**config.mk**
```make
export PLATFORM = asap7
export DESIGN_NAME = imem_boot_sequencer
export DESIGN_NICKNAME = d
export VERILOG_FILES = /design/src/rtl/boot_pkg.sv /design/src/rtl/imem_boot_sequencer_release_timer.sv /design/src/rtl/imem_boot_sequencer.sv
export SDC_FILE = /design/constraint.sdc
export NUM_CORES = 1
export LEC_CHECK = 0
export BUFFER_PORTS_ARGS = -buffer_cell BUFx2_ASAP7_75t_R
export CAP_MARGIN = 20
export CORE_MARGIN = 2
export CORE_UTILIZATION = 53
export CORNER = BC
export CTS_BUF_LIST = BUFx4_ASAP7_75t_R BUFx8_ASAP7_75t_R BUFx16f_ASAP7_75t_R
export DETAILED_ROUTE_END_ITERATION = 7
export GPL_TIMING_DRIVEN = 1
export PLACE_DENSITY = 0.81
export SLEW_MARGIN = 20
export SYNTH_ARGS = -nofsm -noshare
export SYNTH_HDL_FRONTEND = slang
export SYNTH_HIERARCHICAL = 1
export SYNTH_MINIMUM_KEEP_SIZE = 0
export SYNTH_SLANG_ARGS = --single-unit
```
**constraint.sdc**
```tcl
# times in ps, capacitances in fF
create_clock -name clk -period 230 [get_ports clk]
set_clock_uncertainty 5 [all_clocks]
set_input_delay 46 -clock clk [delete_from_list [all_inputs] [get_ports clk]]
set_output_delay 46 -clock clk [all_outputs]
set_load 2 [all_outputs]
```
**src/rtl/boot_pkg.sv**
```systemverilog
// Shared state encoding and default widths for the instruction-memory boot sequencer.
package boot_pkg;
  localparam int DEFAULT_DATA_WIDTH    = 32;
  localparam int DEFAULT_ADDR_WIDTH    = 8;
  localparam int DEFAULT_RELEASE_DELAY = 4;

  typedef enum logic [2:0] {
    IDLE  = 3'd0,
    LOAD  = 3'd1,
    FLUSH = 3'd2,
    RUN   = 3'd3,
    ERROR = 3'd4
  } state_t;
endpackage

```
**src/rtl/imem_boot_sequencer_release_timer.sv**
```systemverilog
// Down-counter that holds the core in reset for DELAY cycles after the final write.
// expire is high in the last counted cycle so the sequencer leaves FLUSH on time.
module release_timer #(
  parameter int DELAY = 4
) (
  input  logic clk,
  input  logic rst,
  input  logic load,
  output logic expire
);
  localparam int CW = $clog2(DELAY + 1);

  logic [CW-1:0] cnt;

  always_ff @(posedge clk or posedge rst) begin
    if (rst) begin
      cnt <= '0;
    end else if (load) begin
      cnt <= CW'(DELAY);
    end else if (cnt != '0) begin
      cnt <= cnt - CW'(1);
    end
  end

  assign expire = (cnt == CW'(1));
endmodule

```
**src/rtl/imem_boot_sequencer.sv**
```systemverilog
// Streams a boot image into instruction memory, then releases the core reset.
// Optional checksum of the loaded image is enabled by defining BOOT_CHECKSUM_EN.
module imem_boot_sequencer
  import boot_pkg::*;
#(
  parameter int DATA_WIDTH    = DEFAULT_DATA_WIDTH,
  parameter int ADDR_WIDTH    = DEFAULT_ADDR_WIDTH,
  parameter int RELEASE_DELAY = DEFAULT_RELEASE_DELAY
) (
  input  logic                  clk,
  input  logic                  reset,
  input  logic                  start,
  input  logic                  ld_valid,
  input  logic [DATA_WIDTH-1:0] ld_data,
  input  logic                  ld_last,
  output logic                  ld_ready,
  output logic                  imem_we,
  output logic [ADDR_WIDTH-1:0] imem_addr,
  output logic [DATA_WIDTH-1:0] imem_wdata,
  output logic                  core_reset_n,
  output logic                  busy,
  output logic                  done,
  output logic                  err_overflow,
  output logic [ADDR_WIDTH:0]   word_count,
  output state_t                state
`ifdef BOOT_CHECKSUM_EN
  ,
  input  logic [DATA_WIDTH-1:0] chk_expected,
  output logic                  chk_ok
`endif
);
  // Handshake: a word transfers on a rising edge where ld_valid and ld_ready are both 1;
  // ld_ready is high only in LOAD and ld_data/ld_last must be stable while ld_valid is high.
  logic accept;
  logic last_idx;
  logic chk_pass;
  logic restart;
  logic timer_load;
  logic timer_expire;

  assign accept   = ld_valid & ld_ready;
  assign last_idx = (word_count[ADDR_WIDTH-1:0] == {ADDR_WIDTH{1'b1}});
  assign restart  = start & ((state == IDLE) | (state == RUN) | (state == ERROR));

`ifdef BOOT_CHECKSUM_EN
  logic [DATA_WIDTH-1:0] chk_acc;
  logic [DATA_WIDTH-1:0] chk_next;

  assign chk_next = chk_acc ^ ld_data;
  assign chk_pass = (chk_next == chk_expected);

  always_ff @(posedge clk or posedge reset) begin
    if (reset) begin
      chk_acc <= '0;
      chk_ok  <= 1'b0;
    end else if (restart) begin
      chk_acc <= '0;
      chk_ok  <= 1'b0;
    end else if (accept) begin
      chk_acc <= chk_next;
      if (ld_last && chk_pass) chk_ok <= 1'b1;
    end
  end
`else
  assign chk_pass = 1'b1;
`endif

  assign timer_load = accept & ld_last & chk_pass;

  release_timer #(
    .DELAY(RELEASE_DELAY)
  ) u_release_timer (
    .clk   (clk),
    .rst   (reset),
    .load  (timer_load),
    .expire(timer_expire)
  );

  always_ff @(posedge clk or posedge reset) begin
    if (reset) begin
      state        <= IDLE;
      ld_ready     <= 1'b0;
      imem_we      <= 1'b0;
      imem_addr    <= '0;
      imem_wdata   <= '0;
      core_reset_n <= 1'b0;
      busy         <= 1'b0;
      done         <= 1'b0;
      err_overflow <= 1'b0;
      word_count   <= '0;
    end else begin
      imem_we <= 1'b0;
      case (state)
        IDLE, RUN, ERROR: begin
          if (start) begin
            state        <= LOAD;
            ld_ready     <= 1'b1;
            busy         <= 1'b1;
            done         <= 1'b0;
            core_reset_n <= 1'b0;
            err_overflow <= 1'b0;
            word_count   <= '0;
          end
        end
        LOAD: begin
          if (accept) begin
            imem_we    <= 1'b1;
            imem_addr  <= word_count[ADDR_WIDTH-1:0];
            imem_wdata <= ld_data;
            word_count <= word_count + (ADDR_WIDTH+1)'(1);
            // The last-word marker wins over overflow at the top address.
            if (ld_last) begin
              ld_ready <= 1'b0;
              if (chk_pass) begin
                state <= FLUSH;
              end else begin
                state <= ERROR;
                busy  <= 1'b0;
              end
            end else if (last_idx) begin
              state        <= ERROR;
              ld_ready     <= 1'b0;
              busy         <= 1'b0;
              err_overflow <= 1'b1;
            end
          end
        end
        FLUSH: begin
          if (timer_expire) begin
            state        <= RUN;
            busy         <= 1'b0;
            done         <= 1'b1;
            core_reset_n <= 1'b1;
          end
        end
        default: begin
          state    <= IDLE;
          ld_ready <= 1'b0;
          busy     <= 1'b0;
        end
      endcase
    end
  end
endmodule

```
# == Word-level counts from Yosys, hierarchy flattened ==
# Cells that the tools add are included.
# totals
reg_bits,60
# op_classes
n_eq_ne,12
addsub,2
bitwise_logic,3
n_mux,29
reduce_logical,13
# op_table
op,count
$mux W3,7
$mux W9,2
$pmux W9 S2,1
$mux W1,14
$ne A2 B2 Y1 const B,5
$reduce_and A5 Y1,2
$add A9 B1 Y9 const B,1
$pmux W3 S3,1
$eq A8 B8 Y1 const B,1
$reduce_and A4 Y1,2
$eq A3 B1 Y1 const B,2
$eq A3 B2 Y1 const B,2
$pmux W1 S3,2
$reduce_and A3 Y1,2
$reduce_bool A2 Y1,3
$pmux W1 S2,2
$eq A3 B3 Y1 const B,1
$logic_not A3 Y1,1
$ne A3 B3 Y1 const B,1
$reduce_bool A3 Y1,1
$reduce_or A3 Y1,1
$sub A3 B1 Y3 const B,1
$and A1 B1 Y1,2
$reduce_and A2 Y1,1
$not A1 Y1,1

# == Longest topological paths before layout ==
# Gate-level depths: netlist of run 1.
# logic_depth
ltp_word,5
ltp_mapped,8

# == By module ==
# The synthesis of run 1 kept the hierarchy.
# by_module_without_submodules
mod,seq_area_each_um2,area_each_um2,instances,cells_per_inst
imem_boot_sequencer,21.608,41.028,1,289
release_timer,1.137,2.070,1,14

# == Worst setup path before layout of run 1 ==
# OpenSTA, ideal clock, no wires.
# synth_path
kind,reg2reg
from,reg word_count[3]
to,reg err_overflow
path_slack_ps,29.2
arrival_time_ps,190.1
path_buffers,0
stages_incl_launch_ff,6
cell_sequence,DFFASRHQNx1 > OR5x1 > OR4x2 > OA21x2 > AO21x1 > AO32x1
# synth_via
elab_chain_len,3
# synth_rtl
item,line,source
start: declaration,imem_boot_sequencer.sv:24,"output logic [ADDR_WIDTH:0] word_count,"
start signal: assignment,imem_boot_sequencer.sv:110,word_count <= word_count + (ADDR_WIDTH+1)'(1);
$eq A8 B8 Y1,imem_boot_sequencer.sv:42,assign last_idx = (word_count[ADDR_WIDTH-1:0] == {ADDR_WIDTH{1'b1}});
$ne A2 B2 Y1 (no line),n/a,
$reduce_and A5 Y1 (no line),n/a,
end signal: assignment,imem_boot_sequencer.sv:89,err_overflow <= 1'b0;
end signal: assignment,imem_boot_sequencer.sv:101,err_overflow <= 1'b0;
end signal: assignment,imem_boot_sequencer.sv:124,err_overflow <= 1'b1;
end: declaration,imem_boot_sequencer.sv:23,"output logic err_overflow,"
# No other way between the ends.
# A chain may end at the register's enable or synchronous reset.

# == Final worst setup path of run 1 ==
# layout_path
from,reg ld_ready
to,reg word_count[8]
# layout_via
elab_chain_len,3
# layout_rtl
item,line,source
start: declaration,imem_boot_sequencer.sv:16,"output logic ld_ready,"
start signal: assignment,imem_boot_sequencer.sv:82,ld_ready <= 1'b0;
start signal: assignment,imem_boot_sequencer.sv:97,ld_ready <= 1'b1;
start signal: assignment,imem_boot_sequencer.sv:113,ld_ready <= 1'b0;
$and A1 B1 Y1,imem_boot_sequencer.sv:41,assign accept = ld_valid & ld_ready;
$ne A2 B2 Y1 (no line),n/a,
$reduce_and A3 Y1 (no line),n/a,
# No other way between the ends.

==> run summary, run 1 <==
outcome = finished clean
area share of the largest cell type after synthesis = 52.8%
Arr. time, crit path = 250 ps
gr usage total = 6.61%
Fmax achieved = 4.67 GHz
GPL Wtd Cong = 0.538
# rows = 32
grt ovf = 0
CTS root buffer = BUFx4
Slew HR = 56.2%
Pre-antenna DRT Iters = 3
r2r setup slk = 16 ps
FF-to-FF Start = ld_ready$_DFFE_PP0P_
largest net degree at the start of global routing = 58
vias = 3193
CP startpoint kind = flop
Cell variety after synth = 30
Hold Crit Class = in -> async
Reg2Reg Depth = 6
total CTS buffers = 9
H-tree depth = 3
Core Area = 77.4 um2
Reg-to-Reg End = word_count[8]$_DFFE_PP0P_
vias per std cell = 6.00
Final Hold Fails = 0
Worst Setup SP = ld_ready$_DFFE_PP0P_
WL final = 928 um
Die W = 13.0 um
global-route wire length before repair = 1450 um
Setup CP Type = reg -> reg
most frequent cells in the layout = BUFx2 (95), DFFASRHQNx1 (60), TIEHIx1 (60)
synthesis-to-layout area growth = 29.6%
Mapped Avg Cell Area = 0.142 um2
# fillers = 430
WL per Instance = 1.74 um
final antenna diode count = 0
Port Buffers = 94
Max clock buf depth = 2
fin. max-slew vios = 0
Leak = 27.9 nW
worst slew pin tran = 140 ps
Cell Pwr Density = 38500 mW/mm2
sequential share of the synthesized area = 52.8%
commonest non-fill, non-tap cell in the layout = BUFx2
RSZ-0062 raised after global routing = no
clock transition at the registers of the reported paths = 15 ps
CTS tree = built
chip height = 13.0 um
initial drt markers = 60
Area contributors post-synth = DFFASRHQNx1 (53%), OA21x2 (11%), OR2x2 (7.1%)
CP required = 265 ps
flops & latches, synth = 60
Max Cap Violations = 0
post-cts sizing count = 0
leading area contributor after synthesis = DFFASRHQNx1
number of synthesis warnings = 33
min Tclk post-route = 214 ps
detailed-route DRC error count = 0
IO Pins = 95
Skew-Pair Late Insertion Delay = 45 ps
crit end category = flop
Final setup viols = 0
initial core utilization = 55.6%
fin crit share = 93.2%
CTS Sinks = 60
DRT antenna net count = 0
setup total negative slack = 0 ps
cell count after synthesis = 303
final instance area = 55.8 um2
die area = 169 um2
peak supply drop = 7.93 mV
vias in the first global route = 2920
area of the mapped netlist = 43.1 um2
CP max FO = 47
Placed Area = 54.0 um2
ratio of cells with drive above 1 in the final layout = 48.1%
NumNets Final = 500
Post-CTS Setup Bufs = 0
DPL Wire Length = 720 um
-- worst max path at each step --
stage                                           end  slack (ps)  cells after the start
after floorplan            err_overflow$_DFFE_PP0P_          29                      5
after global placement    word_count[8]$_DFFE_PP0P_          14                      6
after detailed placement  word_count[8]$_DFFE_PP0P_          13                      6
after CTS                 word_count[8]$_DFFE_PP0P_          14                      6
after global routing      word_count[3]$_DFFE_PP0P_           8                      6
final                     word_count[8]$_DFFE_PP0P_          16                      6
-- Yosys cell counts --
library cell  instances
OR4x2                 2
OAI22x1               2
AND3x1                7
OR3x1                 5
AND2x2               12
OAI21x1               4
BUFx3                 2
AOI211x1              2
AOI21x1               9
BUFx4f                2
AO22x1                1
BUFx2                 9
OR5x1                 1
OR2x2                35
AO21x2                1
DFFASRHQNx1          60
NOR2x1                3
AND4x1                1
TIEHIx1               2
NAND2x1              11
OA21x2               46
INVx1                59
AO21x1               10
OA211x2               1
BUFx6f                2
AO221x1               2
AOI221x1              1
INVx2                 6
AO32x1                4
OR4x1                 1
-- registers in the layout (all words and copies together), names as in the netlist --
register	count
imem_wdata	32
word_count	9
imem_addr	8
state	3
u_release_timer/cnt	3
busy	1
done	1
err_overflow	1
imem_we	1
ld_ready	1
-- cells by family (layout without fill, tap and decap cells) --
family          count (synthesis)  after routing  synth area share (%)
flops                          60             60                  52.8
buf+inv                        80            187                  9.95
simple gates                   78             78                  16.1
compound gates                 83             83                  21.0
other cells                     2             60                 0.203
-- routing by layer --
metal / track usage [%] / wire, um / part of all wire (%)
M7: 0 / 0 / 0
M6: 0 / 0 / 0
M5: 3.02 / 66 / 7.1
M4: 2.38 / 103 / 11
M3: 12.6 / 418 / 45
M2: 14.5 / 340 / 37
-- what timing repair did --
item,4_1_cts,5_1_grt
endpoints found under the setup margin,0,0
endpoints found under the hold margin,3,0
hold buffers,1,0
-- metrics by stage --
stage | power, mW | utilization [%] | hold slack (ps) | cells | worst slack [ps]
6_report | 2.15 | 72.1 | 6.39 | 532 | 15.7
3_5_place_dp | 1.86 | 69.7 | 34.3 | 515 | 12.7
4_1_cts | 2.17 | 72.1 | 6.08 | 532 | 14.2
2_1_floorplan | 1.59 | - | 31.7 | 361 | 29.2
3_3_place_gp | 1.85 | 69.7 | 34.2 | 515 | 14.0
5_1_grt | 2.23 | 72.1 | 5.68 | 532 | 8.12
-- layout make-up --
cell class                      instances  area [um2]  area share [%]
Sequential cell                        60        22.7            40.7
Multi-Input combinational cell        161        16.0            28.6
Timing Repair Buffer                  106        7.95            14.2
Inverter                               65        2.93            5.25
Tie cell                               60        2.62            4.70
Tap cell                               64        1.87            3.34
Clock buffer                           15        1.68            3.00
Clock inverter                          1      0.0729           0.131
-- power breakdown --
group	internal, mW	leakage (nW)	switching, mW
clock	0.175	1.34	0.135
combinational	0.595	19.6	0.539
sequential	0.629	7.00	0.0775
total	1.40	27.9	0.752
-- critical path, stage by stage, from the launching register on --
cell	delay, ps
DFFASRHQNx1	43
INVx2	12
NAND2x1	13
OR4x1	33
BUFx3	44
AO32x1	40
AO21x1	15
Note: power is estimated with default switching activity, not from simulation.
==> run 2, diff against run 1 <==
clock period = 210 ps   (was 230 ps; I/O delays follow)
==> run summary, run 2 (same netlist as run 1, synthesis figures left out) <==
Biggest register = imem_wdata
Final Hold Fails = 0 (unchanged)
Reg2Reg Depth = 8 (+2)
final antenna diode count = 0 (unchanged)
crit-path most repeated cell = INVx2
Pre-antenna DRT Iters = 3 (unchanged)
CP startpoint kind = flop
crit end category = flop
global-route wire length before repair = 1490 um (+2.8%)
RSZ-0062 raised after global routing = no
largest net degree at the start of global routing = 48 (-17%)
detailed-route DRC error count = 0 (unchanged)
CTS root buffer = BUFx4
CP max FO = 20 (-57%)
Leak = 28.6 nW (+2.4%)
Fmax achieved = 4.92 GHz (+5.4%)
peak supply drop = 9.13 mV (+15%)
most frequent cells in the layout = BUFx2 (96), DFFASRHQNx1 (60), TIEHIx1 (60)
CTS tree = built
Die W = 13.0 um (unchanged)
grt ovf = 0 (unchanged)
Port Buffers = 94 (unchanged)
CP required = 237 ps (-28 ps)
die area = 169 um2 (unchanged)
max reg flops = 32 (unchanged)
fin. max-slew vios = 0 (unchanged)
Crit path max-delay family = simple AND/OR/NAND/NOR gates
H-tree depth = 3 (unchanged)
# rows = 32 (unchanged)
synthesis-to-layout area growth = 30.6%
Arr. time, crit path = 230 ps (-19 ps)
DRT antenna net count = 0 (unchanged)
WL per Instance = 1.75 um (about the same)
hold depth = 2
CP max stage delay = 44 ps (about the same)
Setup CP Type = reg -> reg
GPL Wtd Cong = 0.531 (-1.3%)
Core Area = 77.4 um2 (unchanged)
NumNets Final = 507 (+1.4%)
IO Pins = 95 (unchanged)
Skew-Pair Late Insertion Delay = 46 ps (about the same)
CP bufs+invs = 3 (+1)
min Tclk post-route = 203 ps (-10.9 ps)
Cell Pwr Density = 41200 mW/mm2 (+7.1%)
Pwr Total = 2.32 mW (+7.9%)
vias in the first global route = 2994 (+2.5%)
Max Cap Violations = 0 (unchanged)
Hold Crit Class = in -> reg
Max clock buf depth = 2 (unchanged)
Final setup viols = 0 (unchanged)
worst slew pin tran = 87.4 ps (-52.9 ps)
ratio of cells with drive above 1 in the final layout = 48.8% (+0.77 points)
outcome = finished clean
gr usage total = 6.85% (+0.23 points)
slowest stage cell, crit path = DFFASRHQNx1
setup total negative slack = 0 ps (unchanged)
commonest non-fill, non-tap cell in the layout = BUFx2
chip height = 13.0 um (unchanged)
total CTS buffers = 9 (unchanged)
fin crit share = 96.9% (+3.7 points)
DPL Wire Length = 739 um (+2.7%)
initial core utilization = 55.6% (unchanged)
WL final = 941 um (+1.4%)
# fillers = 431 (+0.23%)
cell count along the critical path = 8 (+2)
clock transition at the registers of the reported paths = 17 ps (+2 ps)
Slew HR = 72.7% (+17 points)
vias = 3186 (-0.22%)
biggest regs = imem_wdata (32), word_count (9), imem_addr (8)
crit-path cells = INVx2 > NAND2x1 > OR4x1 > INVx2 > BUFx3 > AND2x2 > AO21x1 > OA21x2
initial drt markers = 88 (+47%)
CTS Sinks = 60 (unchanged)
vias per std cell = 5.91 (-1.5%)
## run 2: changes by cell type in the layout (fill, tap and decap cells not counted), sizes merged
cell | before | now
BUF | 121 | 122
INV | 66 | 72
## run 2: power by group
part | internal (mW) | total (mW) | switching (mW)
registers | 0.688 | 0.765 | 0.0771
logic | 0.663 | 1.27 | 0.604
clock network | 0.118 | 0.289 | 0.171
## run 2: worst paths after layout
kind	startpoint	to	slack, ps
worst min register to register	imem_addr[1]$_DFFE_PP0P_	imem_addr[1]$_DFFE_PP0P_	35
worst max register to register	ld_ready$_DFFE_PP0P_	word_count[4]$_DFFE_PP0P_	7
worst max-delay path	ld_ready$_DFFE_PP0P_	word_count[4]$_DFFE_PP0P_	7
min in group asynchronous	reset	u_release_timer/cnt[1]$_DFFE_PP0P_	12
max in group asynchronous	reset	imem_wdata[10]$_DFFE_PP0P_	109
worst min-delay path	ld_data[6]	imem_wdata[6]$_DFFE_PP0P_	3
## run 2: what timing repair did
action / CTS / global route
resized for setup: 0 / 0
hold buffers: 1 / 1
hold endpoints to repair: 3 / 1
setup buffers: 0 / 0
setup endpoints to repair: 0 / 0
## run 2: layout make-up
class                      instances  area [um2]  share of cell area, %
clock inverter                     7       0.510                  0.907
tie                               60        2.62                   4.66
timing repair buffer             113        8.72                   15.5
sequential                        60        22.7                   40.4
clock buffer                       9       0.919                   1.63
tap                               64        1.87                   3.32
inverter                          65        2.93                   5.21
multi-input combinational        161        16.0                   28.4
## run 2: per-stage QoR
| stage | worst slack [ps] | cell area [um2] | utilization, % | hold slack, ps | instances |
|---|---|---|---|---|---|
| 2_1_floorplan | 9.18 | 45.6 | - | 27.7 | 361 |
| 3_3_place_gp | 10.8 | 54.7 | 70.7 | 34.4 | 521 |
| 3_5_place_dp | 10.6 | 54.7 | 70.7 | 34.7 | 521 |
| 4_1_cts | 7.08 | 56.2 | 72.6 | 0.715 | 538 |
| 5_1_grt | 1.91 | 56.3 | 72.7 | 1.72 | 539 |
| 6_report | 6.59 | 56.3 | 72.7 | 3.45 | 539 |
## run 2: layer usage
layer	global-route usage [%]	part of all wire [%]	vias up	routed length, um
M7	0	0	-	0
M6	0	0	0	0
M5	2.68	5.7	0	54
M4	2.71	11	59	107
M3	12.9	46	227	437
M2	15.5	36	1670	341
M1	-	-	1230	-
## run 2: worst register-to-register path, delay by kind of cell (launching register included)
kind            cells  stage delay [ps]
buf+inv             3               51
compound gates      2               26
simple gates        3               63
flops               1               44
==> run 3, diff against run 2 <==
PLACE_DENSITY = default   (was 0.81)
PLACE_DENSITY_LB_ADDON = 0.12   (was default)
==> run summary, run 3 (same netlist as run 1, synthesis figures left out) <==
biggest regs = imem_wdata (32), word_count (9), imem_addr (8)
Power Internal = 1.49 mW (+1.4%)
Placed Area = 54.3 um2 (-0.80%)
CP max FO = 10 (-50%)
Die W = 13.0 um (unchanged)
gr usage total = 6.48% (-0.36 points)
Pre-antenna DRT Iters = 3 (unchanged)
Setup CP Type = reg -> reg
DPL Wire Length = 685 um (-7.3%)
Biggest register = imem_wdata
Final setup viols = 0 (unchanged)
NumNets Final = 503 (-0.79%)
Skew-Pair Late Insertion Delay = 45 ps (about the same)
Logic pwr share = 54.3% (-0.3 points)
Pwr Total = 2.31 mW (-0.50%)
Max Cap Violations = 0 (unchanged)
ratio of cells with drive above 1 in the final layout = 48.2% (-0.65 points)
detailed-route DRC error count = 0 (unchanged)
Cell Pwr Density = 41300 mW/mm2 (+0.23%)
dpl cells = 516 (-0.96%)
vias per std cell = 6.03 (+2.0%)
fin crit share = 97.3% (+0.41 points)
CTS tree = built
clock share of power = 12.3% (-0.2 points)
min Tclk post-route = 204 ps (+0.858 ps)
DRT antenna net count = 0 (unchanged)
Max clock buf depth = 2 (unchanged)
final antenna diode count = 0 (unchanged)
CP bufs+invs = 1 (-2)
worst slew pin tran = 132 ps (+44.7 ps)
switching portion of total power = 35.5% (-1.2 points)
largest net degree at the start of global routing = 58 (+21%)
vias in the first global route = 2913 (-2.7%)
post-cts sizing count = 0 (unchanged)
crit end category = flop
grt ovf = 0 (unchanged)
RSZ-0062 raised after global routing = no
synthesis-to-layout area growth = 29.7%
max reg flops = 32 (unchanged)
fin worst setup slack = 5.73 ps (-0.858 ps)
P_sw = 0.820 mW (-3.8%)
die area = 169 um2 (unchanged)
fin. max-slew vios = 0 (unchanged)
Hold Crit Class = in -> reg
Crit path max-delay family = compound AO/OA/AOI/OAI gates
crit-path cells = INVx2 > AND2x2 > AO221x1 > AO32x1 > AO21x1
setup total negative slack = 0 ps (unchanged)
# rows = 32 (unchanged)
CP required = 237 ps (about the same)
Final Hold Fails = 0 (unchanged)
WL per Instance = 1.70 um (-2.6%)
commonest non-fill, non-tap cell in the layout = BUFx2
most frequent cells in the layout = BUFx2 (96), DFFASRHQNx1 (60), TIEHIx1 (60)
clock transition at the registers of the reported paths = 15 ps (-2 ps)
vias = 3214 (+0.88%)
Arr. time, crit path = 231 ps (about the same)
outcome = finished clean
Leak = 28.1 nW (-1.6%)
CTS root buffer = BUFx4
WHS = 4.48 ps (+1.03 ps)
CTS Sinks = 60 (unchanged)
final design utilization = 72.2% (-0.53 points)
total CTS buffers = 9 (unchanged)
initial drt markers = 77 (-13%)
final std cells w/o fill = 533 (-1.1%)
Seq pwr share = 33.4% (+0.4 points)
CP max stage delay = 62 ps (+17 ps)
# fillers = 416 (-3.5%)
Fmax achieved = 4.90 GHz (-0.42%)
WL final = 906 um (-3.7%)
CP startpoint kind = flop
H-tree depth = 3 (unchanged)
initial core utilization = 55.6% (unchanged)
final instance area = 55.9 um2 (-0.73%)
Port Buffers = 94 (unchanged)
slowest stage cell, crit path = DFFASRHQNx1
IO Pins = 95 (unchanged)
Core Area = 77.4 um2 (unchanged)
peak supply drop = 7.91 mV (-13%)
global-route wire length before repair = 1430 um (-4.4%)
GPL Wtd Cong = 0.529 (-0.40%)
chip height = 13.0 um (unchanged)
pre-CTS WS = 5.40 ps (-5.24 ps)
Slew HR = 58.7% (-14 points)
-- run 3: layer usage --
metal / vias up / GRT usage, % / routed length, um
M1: 1220 / - / -
M2: 1718 / 13.8 / 321
M3: 208 / 12.5 / 425
M4: 68 / 2.64 / 92
M5: 0 / 3.00 / 68
M6: 0 / 0 / 0
M7: - / 0 / 0
-- run 3: worst paths after layout --
kind / slack [ps] / to / cells past startpoint / from
max in group asynchronous: 121 / imem_addr[1]$_DFFE_PP0P_ / 5 / reset
min: 4 / imem_wdata[27]$_DFFE_PP0P_ / 2 / ld_data[27]
min in group asynchronous: 14 / u_release_timer/cnt[1]$_DFFE_PP0P_ / 4 / reset
max: 6 / word_count[8]$_DFFE_PP0P_ / 5 / state[0]$_DFFE_PP0P_
max reg2reg: 6 / word_count[8]$_DFFE_PP0P_ / 5 / state[0]$_DFFE_PP0P_
min reg2reg: 34 / imem_addr[1]$_DFFE_PP0P_ / 1 / imem_addr[1]$_DFFE_PP0P_
-- run 3: timing repair --
item	CTS	global route
setup buffers	0	1
endpoints found under the hold margin	3	2
hold buffers	1	1
setup endpoints to repair	0	3
-- run 3: cell type report --
class	instances	area (um2)	area share (%)
clock buffers	11	1.20	2.14
clock inverters	3	0.175	0.313
inverters	65	2.93	5.24
multi-input cells	161	16.0	28.6
flip-flops and latches	60	22.7	40.7
well taps	64	1.87	3.34
tie cells	60	2.62	4.70
repair buffers	109	8.37	15.0
-- run 3: power groups by stage --
stage / Clock (mW) / Combinational (mW) / Sequential (mW)
after detailed placement: 0 / 1.25 / 0.784
after global placement: 0 / 1.24 / 0.781
after global routing: 0.302 / 1.32 / 0.779
after floorplan: 0 / 0.957 / 0.779
final: 0.284 / 1.25 / 0.771
after CTS: 0.288 / 1.26 / 0.773
